<file path="src/rtl/regfile_write_arbiter.sv">
// Register-file write port arbiter: clears all 32 registers after reset, then arbitrates
// writeback vs. debug writes, with a starvation counter that bounds debug wait time.
module regfile_write_arbiter #(
  parameter int DBG_MAX_WAIT   = 4,
  parameter int CLEAR_ON_RESET = 1
) (
  input  logic        clock,
  input  logic        reset,
  input  logic        wb_req,
  input  logic [4:0]  wb_addr,
  input  logic [31:0] wb_data,
  output logic        wb_ack,
  input  logic        dbg_req,
  input  logic [4:0]  dbg_addr,
  input  logic [31:0] dbg_data,
  output logic        dbg_ack,
  output logic        rf_write,
  output logic [4:0]  rf_write_address,
  output logic [31:0] rf_write_data,
  output logic        clear_busy
);

  localparam int SW = (DBG_MAX_WAIT < 1) ? 1 : $clog2(DBG_MAX_WAIT + 1);

  typedef enum logic {CLEAR, RUN} state_t;

  state_t        state, state_next;
  logic [4:0]    clr_cnt;
  logic [SW-1:0] starve_cnt, starve_next;
  logic          starved;

  always_comb begin
    wb_ack      = 1'b0;
    dbg_ack     = 1'b0;
    state_next  = state;
    starve_next = '0;
    starved     = (starve_cnt == SW'(DBG_MAX_WAIT));
    if (!reset && state == RUN) begin
      dbg_ack = dbg_req && (!wb_req || starved);
      wb_ack  = wb_req && !dbg_ack;
    end
    if (state == CLEAR && clr_cnt == 5'd31)
      state_next = RUN;
    // Saturates at DBG_MAX_WAIT; reaching it forces the next debug grant.
    if (state == RUN && dbg_req && !dbg_ack)
      starve_next = starved ? starve_cnt : starve_cnt + SW'(1);
  end

  always_ff @(posedge clock) begin
    if (reset) begin
      state            <= (CLEAR_ON_RESET != 0) ? CLEAR : RUN;
      clear_busy       <= (CLEAR_ON_RESET != 0);
      clr_cnt          <= '0;
      starve_cnt       <= '0;
      rf_write         <= 1'b0;
      rf_write_address <= '0;
      rf_write_data    <= '0;
    end else begin
      state      <= state_next;
      clear_busy <= (state_next == CLEAR);
      clr_cnt    <= (state == CLEAR) ? clr_cnt + 5'd1 : '0;
      starve_cnt <= starve_next;
      if (state == CLEAR) begin
        rf_write         <= 1'b1;
        rf_write_address <= clr_cnt;
        rf_write_data    <= '0;
      end else if (wb_ack) begin
        // x0 is hardwired zero: grant and ack, but suppress the write.
        rf_write         <= (wb_addr != 5'd0);
        rf_write_address <= wb_addr;
        rf_write_data    <= wb_data;
      end else if (dbg_ack) begin
        rf_write         <= (dbg_addr != 5'd0);
        rf_write_address <= dbg_addr;
        rf_write_data    <= dbg_data;
      end else begin
        rf_write <= 1'b0;
      end
    end
  end

endmodule

</file>
<file path="config.mk">
export PLATFORM = ihp-sg13g2
export DESIGN_NAME = regfile_write_arbiter
export DESIGN_NICKNAME = d
export VERILOG_FILES = /design/src/rtl/regfile_write_arbiter.sv
export SDC_FILE = /design/constraint.sdc
export NUM_CORES = 1
export LEC_CHECK = 0
export ABC_AREA = 0
export BUFFER_PORTS_ARGS = -buffer_cell sg13g2_buf_2
export CAP_MARGIN = 30
export CORE_UTILIZATION = 47
export CTS_CLUSTER_DIAMETER = 40
export DETAILED_ROUTE_END_ITERATION = 6
export PLACE_DENSITY_LB_ADDON = 0.08
export REMOVE_ABC_BUFFERS = 1
export SYNTH_ARGS = -nofsm -noshare
export SYNTH_HDL_FRONTEND = slang
export SYNTH_SLANG_ARGS = --single-unit
</file>
<file path="constraint.sdc">
create_clock -name clock -period 1.1 [get_ports clock]
set_input_delay 0.11 -clock clock [delete_from_list [all_inputs] [get_ports clock]]
set_output_delay 0.11 -clock clock [all_outputs]
set_load 0.01 [all_outputs]
</file>
==> results of run 1 <==
state kept, by name, summed over array words and instances, names as in the netlist:
signal / count
clr_cnt: 5
state: 1
clear_busy: 1
starve_cnt: 3
rf_write_address: 5
rf_write_data: 32
rf_write: 1
area by class of cell:
class,instances,share of cell area [%]
Sequential cell,48,35.7
Multi-Input combinational cell,170,29.9
Timing Repair Buffer,158,21.5
Inverter,69,5.69
Tie cell,48,5.28
Clock buffer,9,1.98
layout by cell type (no fill, tap or decap), types with 5 or more instances in the layout:
master             n
sg13g2_a21o_1      5
sg13g2_a21oi_1    26
sg13g2_a21oi_2    11
sg13g2_buf_1      27
sg13g2_buf_2     128
sg13g2_buf_4      10
sg13g2_dfrbpq_1   47
sg13g2_inv_1      69
sg13g2_mux2_1     32
sg13g2_nand3_1     8
sg13g2_nor3_1      8
sg13g2_nor4_1      8
sg13g2_o21ai_1    39
sg13g2_tiehi      48
path summary, 6_finish.rpt:
kind	to	slack [ns]	startpoint
worst min-delay path	rf_write	0.06	reset
worst max-delay path	wb_ack	0.06	starve_cnt[2]
worst min register to register	clr_cnt[0]	0.33	clr_cnt[0]
worst max register to register	rf_write_data[12]	0.07	starve_cnt[2]
critical path, cell delays in order, from the launching register on:
cell             delay (ns)
sg13g2_dfrbpq_1        0.22
sg13g2_nor2b_2         0.14
sg13g2_buf_2           0.11
sg13g2_a21o_1          0.12
sg13g2_inv_1           0.03
sg13g2_buf_2           0.08
repair_timing:
action	4_1_cts	5_1_grt
setup buffers	1	2
setup endpoints to repair	2	4
gates resized for setup	1	6
per-layer routing:
layer	track usage, %	up-vias
Metal1	-	1385
Metal3	11.8	22
Metal5	0	-
Metal2	18.7	1068
Metal4	0	0
through the flow:
step	total power (uW)	setup slack, ns	instance area (sq um)	util, %
floorplan	2550	-1.35	5040	-
global placement	2680	0.0914	6430	64.3
detailed placement	2690	0.0274	6430	64.3
CTS	3340	0.0182	6570	65.7
global route	3430	-0.00620	6600	66.0
finish	3320	0.0627	6600	66.0
where the power goes:
part | internal (uW) | total [uW] | switching [uW]
combinational | 164 | 283 | 119
sequential | 2370 | 2370 | 8.68
clock | 301 | 665 | 364
cells by family after synthesis:
family / Yosys count / synth area share (%)
multiplexers: 32 / 11.8
flip-flops: 48 / 47.7
XOR/XNOR: 5 / 1.47
buffers and inverters: 87 / 12.3
other: 1 / 0.147
AO/OA/AOI/OAI: 81 / 16.5
AND/OR/NAND/NOR: 52 / 10.2
==> results, run 1 <==
- The share of synthesized area occupied by flip-flops and latches is 47.7%.
- The global routing usage summed across all routing layers is 7.43%.
- Signal routing reaches up to Metal4.
- The final layout contains 582 nets.
- The worst hold slack after final layout is 0.0589 ns.
- By count the netlist is led by sg13g2_inv_1 (69), sg13g2_dfrbpq_1 (48), sg13g2_o21ai_1 (39), sg13g2_mux2_1 (32), sg13g2_a21oi_1 (26).
- After clock tree synthesis, the flow added hold-fix buffers numbering 0.
- Summing all flip-flop and latch instances after layout gives 2350 sq um.
- The placed cell count is 490.
- The initial antenna violation count came to 0.
- After detailed routing, the average wire length per cell comes to 20.8 um.
- The average footprint of a synthesized cell is 16.1 sq um.
- The number of detailed-routing iterations run before antenna repair is 4.
- The leading cell type by number of instances after synthesis is sg13g2_inv_1.
- The DRC violation count after routing is 0.
- The number of clock buffers added by TritonCTS is 9.
- The yosys synthesis warning count is 1.
- For this floorplan the total number of well-tap instances is 0.
- The first global-routing pass estimated 15.8 mm of wire.
- The via count of the first global-routing pass is 2608.
- After detailed routing, the total wire length is 10.5 mm.
- The fraction of layout instances using a drive strength above 1 is 31.3%.
- The max-cap check violation count is 0.
- The final cycle utilization of the critical path is 94.3%.
- The number of fill cells in the layout is 539.
- The finished layout holds 502 standard cells, fillers aside.
- The flow ran to the end, and the final reports show no timing, DRC or antenna violations.
- The worst register-to-register path has a depth of 6.
- After detailed routing, the Metal4 layer carries 133 um of wire.
- The biggest area contributor in the post-synthesis netlist is sg13g2_dfrbpq_1.
- Setup repair after global routing could not meet its margin everywhere.
- Counting along the longest clock path gives a buffer depth of 2.
- The clock-pin slew of the registers on the worst-case setup and hold paths is 0.04 ns.
- The die is 137 um wide.
- The actual transition at the worst max-transition pin is 0.175 ns.
- TritonCTS built the clock tree.
- The count of final hold-check violations was 0.
- The cell area that synthesis handed to floorplanning was 4930 sq um.
- In this run the standard cell core region covers 10000 sq um.
- Row generation in the floorplan step produced 26 rows.
- Among all flip-flop cells after synthesis, the most frequent one is sg13g2_dfrbpq_1.
- The initial core utilization is 49.3%.
- Of all nets on the critical path, the largest fanout is 4.
- Synthesis produced a netlist whose cell count is 306.
- The max-fanout violation count is 0.
- The total number of H-tree levels is 3.
- The area added between synthesis and finish is 33.8%.
- The total congestion overflow after global routing is 0.
- The die footprint is 18900 sq um.
- Pin placement for this block handled 119 I/O pins.
- For this block, wires on Metal2 add up to 5.77 mm.
- IR analysis of the VDD net gives a maximum drop of 8.72 mV.
- In the detailed route, the total length drawn on Metal3 is 4.56 mm.
- The final count of negative-setup-slack endpoints is 0.
- The final count of pins violating max slew is 0.
- The maximum clock frequency is 964 MHz.
- The power per cell area is 504 nW/um^2.
- The count of input and output buffers is 118.
- The antenna diode count is 0.
- The setup clock skew after layout is 0.00502 ns.
- The required time of the critical path is 0.99 ns.
- The final setup TNS is 0 ns.
- The cell chosen for the clock root is sg13g2_buf_4.
- The HPWL after detailed placement is 8.84 mm.
- After synthesis, the cell types taking the most area are sg13g2_dfrbpq_1 (48%), sg13g2_mux2_1 (12%), sg13g2_inv_1 (7.6%).
- The critical path is of the register to output pin type.
- The number of different library cells used by synthesis comes to 28.
- The category of the worst setup path capture point is an output pin.
- In this run, synthesis produced a sequential element count of 48.
- The residual antenna-violating net count after detailed routing is 0.
- The minimum clock period is 1.04 ns.
- The weighted congestion reported at the end of routability-driven placement is 0.553.
- Data on the critical path arrives at its endpoint at 0.93 ns.
- In the routed layout, each cell is associated on average with a via count of 4.93.
- The die is 137 um tall.
- The worst hold path passes through 2 cells.
- The normalized max-slew margin is 93.0%.
- The class of the tightest hold or removal check is input pin to register.
- The number of vias after detailed routing is 2475.
- The standby leakage power is 0.245 uW.
- The kind of launch point of the worst setup path is a register.
- The top-area cell type share of the netlist area is 47.7%.
- Entering global routing, the biggest net connects 9 pins.
- In the final layout, the multi-input gates occupy 1970 sq um.
- The clock sink count is 48.
- The first-iteration detailed-routing DRC count is 91.
- Clock latency on the worst-skew pair, taken at its later pin, is 0.23 ns.
Power figures use the tool's default switching activity.
==> inputs of run 2 (changes only) <==
Settings changed: CORE_UTILIZATION 47 to 50.
==> results, run 2 (synthesis results as in run 1) <==
- The weighted congestion reported at the end of routability-driven placement is 0.547 (-1.0%).
- The DRC violation count after routing was 0 (unchanged).
- The flow ran to the end, and the final reports show no timing, DRC or antenna violations.
- The antenna diode count was 0 (unchanged).
- The clock sink count is 48 (unchanged).
- The detailed-routing wirelength on Metal2 was 5.62 mm (-2.5%).
- The most frequent standard cell in the layout excluding fill and tap cells is sg13g2_buf_2.
- The actual transition at the worst max-transition pin is 0.176 ns (+0.00172 ns).
- The number of buffers added to fix hold violations after cts was 0 (unchanged).
- The total wire length after detailed routing came to 10.5 mm (unchanged).
- The TritonCTS clock tree is built.
- The total number of H-tree levels came to 3 (unchanged).
- The category of the worst setup path capture point is an output pin.
- The largest fanout of any net on the critical path was 5 (+1).
- The detailed-routed wire length on Metal4 was 153 um (+15%).
- In the final layout, the registers with the most flip-flops are rf_write_data (32), clr_cnt (5), rf_write_address (5).
- The count of input and output buffers is 118 (unchanged).
- The core area came to 9340 sq um (-6.6%).
- The width of the die is 134 um (-2.3%).
- The class of the tightest hold or removal check is input pin to register.
- The residual antenna-violating net count after detailed routing is 0 (unchanged).
- The final routed wire length divided by cell count came to 20.8 um (unchanged).
- The highest ir drop seen on vdd is 5.83 mV (-33%).
- The maximum clock frequency came to 949 MHz (-1.6%).
- The die footprint is 18000 sq um (-4.5%).
- The global routing usage on Metal4 is 0% (unchanged).
- The total number of nets in the final design is 582 (unchanged).
- The setup clock skew after layout came to 0.00616 ns (+0.00114 ns).
- The layer flagged by global routing as most heavily used is Metal2.
- The critical path is of the register to output pin type.
- The worst hold slack after final layout was 0.0585 ns (-0.000347 ns).
- Relative to the synthesized area, the layout overhead comes to 34.7%.
- The number of fill cells in the layout came to 478 (-11%).
- The total power draw came to 3320 uW (about the same).
- The power per cell area is 500 nW/um^2 (-0.70%).
- The largest net degree at the start of global routing is 9 (unchanged).
- The wire length of the first global-routing pass is 15.8 mm (about the same).
- The fraction of layout instances using a drive strength above 1 is 32.1% (+0.80 points).
- The number of buffers on the longest clock path is 2 (unchanged).
- The instance area at placement is 6480 sq um (+0.82%).
- The reported net switching power is 487 uW (-0.94%).
- The reg-to-reg setup timing slack came to 0.07 ns (about the same).
- The finished layout cell area came to 6640 sq um (+0.69%).
- The final worst-path setup slack is 0.0459 ns (-0.0168 ns).
- The standby leakage power is 0.204 uW (-17%).
- The final count of pins violating max slew is 0 (unchanged).
- The number of vias after detailed routing is 2470 (-0.20%).
- The max-fanout violation count was 0 (unchanged).
- The initial antenna violation count came to 0 (unchanged).
- The via count of the first global-routing pass is 2597 (-0.42%).
- The post-place setup slack came to 0.0613 ns (+0.0339 ns).
- The final count of negative-setup-slack endpoints came to 0 (unchanged).
- The library cells used most frequently in the layout, excluding fill and tap cells, are sg13g2_buf_2 (128), sg13g2_inv_1 (69), sg13g2_tiehi (48).
- The number of CTS-inserted buffers was 9 (unchanged).
- The number of vias per cell is 4.92 (-0.20%).
- The count of final hold-check violations is 0 (unchanged).
- The worst setup path is launched from a register.
- The minimum clock period came to 1.05 ns (+0.0168 ns).
- The critical path arrival came to 0.94 ns (about the same).
- The relative contribution of the clock network to total power came to 19.8% (-0.2 points).
- The first-iteration detailed-routing DRC count is 117 (+29%).
- The total congestion overflow after global routing is 0 (unchanged).
- The total number of tap cells was 0 (unchanged).
- The number of top-level design ports is 119 (unchanged).
- The max-cap check violation count is 0 (unchanged).
- The part of the power in registers was 71.5% (about the same).
- The global routing Metal2 resource utilization is 19.8% (+1.0 points).
- Ranked by flip-flop count, first place goes to rf_write_data.
- The tree is rooted in a sg13g2_buf_4.
- The global routing usage summed across all routing layers was 7.93% (+0.50 points).
- The final core area utilization was 71.1% (+5.1 points).
- The required time of the critical path was 0.99 ns (about the same).
- The number of detailed-routing iterations run before antenna repair is 4 (unchanged).
- The proportion of power drawn by combinational gates is 8.7% (+0.2 points).
- The initial core utilization was 52.8% (+3.5 points).
- The height of the chip came to 134 um (-2.3%).
- The number of flip-flops in the largest register was 32 (unchanged).
- The wire length on Metal3 came to 4.69 mm (+2.8%).
- The sum of net half-perimeters after detailed placement came to 8.69 mm (-1.7%).
- The normalized max-slew margin is 93.0% (about the same).
- The number of cell rows is 25 (-3.8%).
- The clock insertion delay at the later pin of the skew report is 0.23 ns (about the same).
- The Metal3 usage is 12.7% (+0.92 points).
- The proportion of total power due to net switching came to 14.7% (-0.14 points).
- The clock-pin slew of the registers on the worst-case setup and hold paths is 0.05 ns (about the same).
- The final cycle utilization of the critical path was 95.8% (+1.5 points).
- The internal power summed over all cells was 2830 uW (+0.14%).
==> run 2: changes by cell type in the layout (fill, tap and decap cells not counted) <==
cell | previous run | this run
sg13g2_nor2_2 | 2 | 1
sg13g2_buf_4 | 10 | 12
sg13g2_buf_1 | 27 | 23
sg13g2_nor2_1 | 4 | 5
sg13g2_dfrbpq_2 | 1 | 2
sg13g2_buf_8 | 2 | 4
sg13g2_dfrbpq_1 | 47 | 46
==> run 2: through the flow <==
step / TNS [ns] / std cells
6_report: 0 / 502
5_1_grt: -0.0202 / 502
4_1_cts: 0 / 499
3_5_place_dp: 0 / 490
3_3_place_gp: 0 / 490
2_1_floorplan: -49.85 / 335
==> run 2: timing repair <==
item	CTS	global route
setup buffers	0	3
gates resized for setup	1	2
hold endpoints to repair	0	0
endpoints found under the setup margin	1	20
pin swaps	0	0
==> run 2: area by class of cell <==
cell class | count | area, sq um | area share [%]
Clock buffer | 9 | 131 | 1.97
Inverter | 69 | 376 | 5.65
Multi-Input combinational cell | 170 | 1970 | 29.6
Sequential cell | 48 | 2360 | 35.4
Tie cell | 48 | 348 | 5.24
Timing Repair Buffer | 158 | 1470 | 22.1
==> run 2: worst paths after layout <==
check / from / endpoint / depth (start not counted)
max: starve_cnt[0] / dbg_ack / 4
min: reset / rf_write / 2
max reg2reg: starve_cnt[1] / rf_write_data[13] / 6
min reg2reg: clr_cnt[0] / clr_cnt[0] / 1
==> run 2: critical path, cell delays in order (launching register included) <==
cell and delay, ns:
sg13g2_dfrbpq_1 0.19, sg13g2_buf_1 0.12, sg13g2_o21ai_1 0.16, sg13g2_and3_1 0.16, sg13g2_buf_2 0.09
==> run 2: power by group through the flow <==
stage               registers (uW)  clock network, uW  logic, uW
finish                        2380                659        288
global route                  2370                748        315
CTS                           2370                685        284
detailed placement            2410                  0        283
global placement              2410                  0        277
floorplan                     2410                  0        146
==> run 2: routing by layer <==
layer	share of wire, %	up-vias
Metal1	-	1382
Metal2	54	1059
Metal3	45	29
Metal4	1.5	0
Metal5	0	-
==> inputs of run 3 (changes only) <==
Settings changed: CORE_MARGIN set to 18.
Clock period 1.1 ns to 1.3 ns, I/O delays scaled along.
==> results, run 3 (synthesis results as in run 1) <==
- The number of buffers on the longest clock path came to 2 (unchanged).
- The clock sink count was 48 (unchanged).
- The wire length of the first global-routing pass was 16.3 mm (+2.9%).
- The clock insertion delay at the later pin of the skew report is 0.23 ns (about the same).
- The most frequent standard cell in the layout excluding fill and tap cells is sg13g2_buf_2.
- Clock tree synthesis selected as its root buffer the cell sg13g2_buf_4.
- STA classifies the critical path startpoint as a register.
- The total number of H-tree levels was 3 (unchanged).
- The total setup buffers inserted after CTS is 0 (unchanged).
- The worst path uses 90.3% of the clock period.
- The largest fanout of any net on the critical path is 7 (+2).
- Setup repair after global routing left no endpoint under its margin.
- The core area was 9720 sq um (+4.0%).
- The height of the chip was 135 um (+0.74%).
- The type of the worst setup path is register to output pin.
- The number of non-filler instances in the completed layout was 496 (-1.2%).
- The tightest min-delay check is of the input pin to register type.
- The max-cap check violation count is 0 (unchanged).
- The relative contribution of the clock network to total power was 20.0% (+0.2 points).
- The internal power summed over all cells is 2400 uW (-16%).
- The via count of the first global-routing pass was 2651 (+2.1%).
- The initial core utilization is 50.8% (-2.0 points).
- The antenna diode count came to 0 (unchanged).
- The required time of the critical path came to 1.17 ns (+0.18 ns).
- The number of top-level design ports came to 119 (unchanged).
- The final count of negative-setup-slack endpoints is 0 (unchanged).
- The number of flip-flops in the largest register is 32 (unchanged).
- The number of buffers added to fix hold violations after cts is 0 (unchanged).
- The final worst-path setup slack is 0.126 ns (+0.0804 ns).
- The worst hold slack after final layout was 0.0729 ns (+0.0143 ns).
- The number of vias per cell is 4.89 (-0.55%).
- The finished layout cell area is 6550 sq um (-1.4%).
- The global routing usage summed across all routing layers came to 7.98% (+0.050 points).
- The placed cell count was 487 (-0.61%).
- The TritonCTS clock tree is built.
- The number of vias after detailed routing is 2427 (-1.7%).
- The highest ir drop seen on vdd is 8.32 mV (+43%).
- The largest net degree at the start of global routing came to 9 (unchanged).
- The number of cell rows came to 26 (+4.0%).
- The flow ran to the end, and the final reports show no timing, DRC or antenna violations.
- The number of CTS-inserted buffers came to 9 (unchanged).
- For this run, the top clock speed supported by timing is 852 MHz.
- The max-fanout violation count is 0 (unchanged).
- The actual transition at the worst max-transition pin was 0.180 ns (+0.00382 ns).
- The register with the most flip-flops is rf_write_data.
- The category of the worst setup path capture point is an output pin.
- The library cells used most frequently in the layout, excluding fill and tap cells, are sg13g2_buf_2 (124), sg13g2_inv_1 (69), sg13g2_dfrbpq_1 (48), sg13g2_tiehi (48), sg13g2_o21ai_1 (39).
- The number of fill cells in the layout is 507 (+6.1%).
- The reported net switching power was 417 uW (-15%).
- The part of the power in registers is 71.5% (about the same).
- The die footprint came to 18300 sq um (+1.5%).
- The instance area at placement is 6420 sq um (-0.90%).
- The total wire length after detailed routing was 10.5 mm (+0.16%).
- The sum of net half-perimeters after detailed placement is 8.81 mm (+1.4%).
- The power per cell area is 429 nW/um^2 (-14%).
- The post-cts resize count was 0 (-1).
- The residual antenna-violating net count after detailed routing is 0 (unchanged).
- The post-place setup slack was 0.160 ns (+0.0987 ns).
- In the final layout, the registers with the most flip-flops are rf_write_data (32), clr_cnt (5), rf_write_address (5).
- The count of final hold-check violations came to 0 (unchanged).
- The total congestion overflow after global routing is 0 (unchanged).
- The area added between synthesis and finish is 32.8%.
- The weighted congestion reported at the end of routability-driven placement is 0.551 (+0.77%).
- The normalized max-slew margin is 92.8% (-0.15 points).
- The proportion of total power due to net switching is 14.8% (+0.15 points).
- The final routed wire length divided by cell count came to 21.1 um (+1.4%).
- The total number of tap cells was 0 (unchanged).
- The count of input and output buffers is 118 (unchanged).
- The initial antenna violation count is 0 (unchanged).
- The fraction of layout instances using a drive strength above 1 came to 30.4% (-1.6 points).
- The width of the die came to 135 um (+0.74%).
- The DRC violation count after routing came to 0 (unchanged).
- The total number of nets in the final design is 576 (-1.0%).
- The final core area utilization is 67.4% (-3.7 points).
- The minimum clock period is 1.17 ns.
- The proportion of power drawn by combinational gates is 8.6% (about the same).
- The critical path arrival is 1.04 ns (+0.10 ns).
- The clock-pin slew of the registers on the worst-case setup and hold paths was 0.05 ns (about the same).
- The setup clock skew after layout is 0.00625 ns (+0.0000924 ns).
- The final count of pins violating max slew is 0 (unchanged).
- The standby leakage power was 0.231 uW (+13%).
- The first-iteration detailed-routing DRC count was 90 (-23%).
- The number of detailed-routing iterations run before antenna repair is 6 (+2).
run 3: area by class of cell:
cell class              count  area (sq um)  area share [%]
flip-flops and latches     48          2350            35.9
inverters                  69           376            5.73
repair buffers            152          1380            21.0
tie cells                  48           348            5.32
multi-input cells         170          1970            30.0
clock buffers               9           131            1.99
run 3: path summary, 6_finish.rpt:
check	start	to	slack [ns]	cells past startpoint
max	state	dbg_ack	0.13	5
min reg2reg	rf_write_data[30]	rf_write_data[30]	0.34	2
max reg2reg	starve_cnt[0]	rf_write_data[3]	0.14	6
min	reset	rf_write	0.07	2
run 3: critical path, cell delays in order, from the launching register on:
cell	delay, ns
sg13g2_dfrbpq_1	0.24
sg13g2_inv_1	0.06
sg13g2_nor2_1	0.10
sg13g2_buf_1	0.18
sg13g2_and3_1	0.15
sg13g2_buf_2	0.09
run 3: power groups by stage:
stage / logic (uW) / clock network (uW) / registers (uW)
2_1_floorplan: 124 / 0 / 2040
5_1_grt: 266 / 643 / 2010
4_1_cts: 239 / 580 / 2010
3_5_place_dp: 238 / 0 / 2040
6_report: 241 / 561 / 2010
3_3_place_gp: 234 / 0 / 2040
run 3: stage by stage:
stage          total power [uW]  TNS (ns)
2_1_floorplan              2160    -41.47
3_3_place_gp               2270         0
3_5_place_dp               2270         0
4_1_cts                    2830         0
5_1_grt                    2920         0
6_report                   2810         0
run 3: per-layer routing:
| metal | wire length [um] | global-route usage, % | vias to the layer above | part of all wire [%] |
|---|---|---|---|---|
| Metal2 | 5820 | 20.3 | 1030 | 56 |
| Metal3 | 4550 | 12.5 | 21 | 43 |
| Metal1 | - | - | 1376 | - |
| Metal4 | 102 | 0 | 0 | 0.97 |
| Metal5 | 0 | 0 | - | 0 |
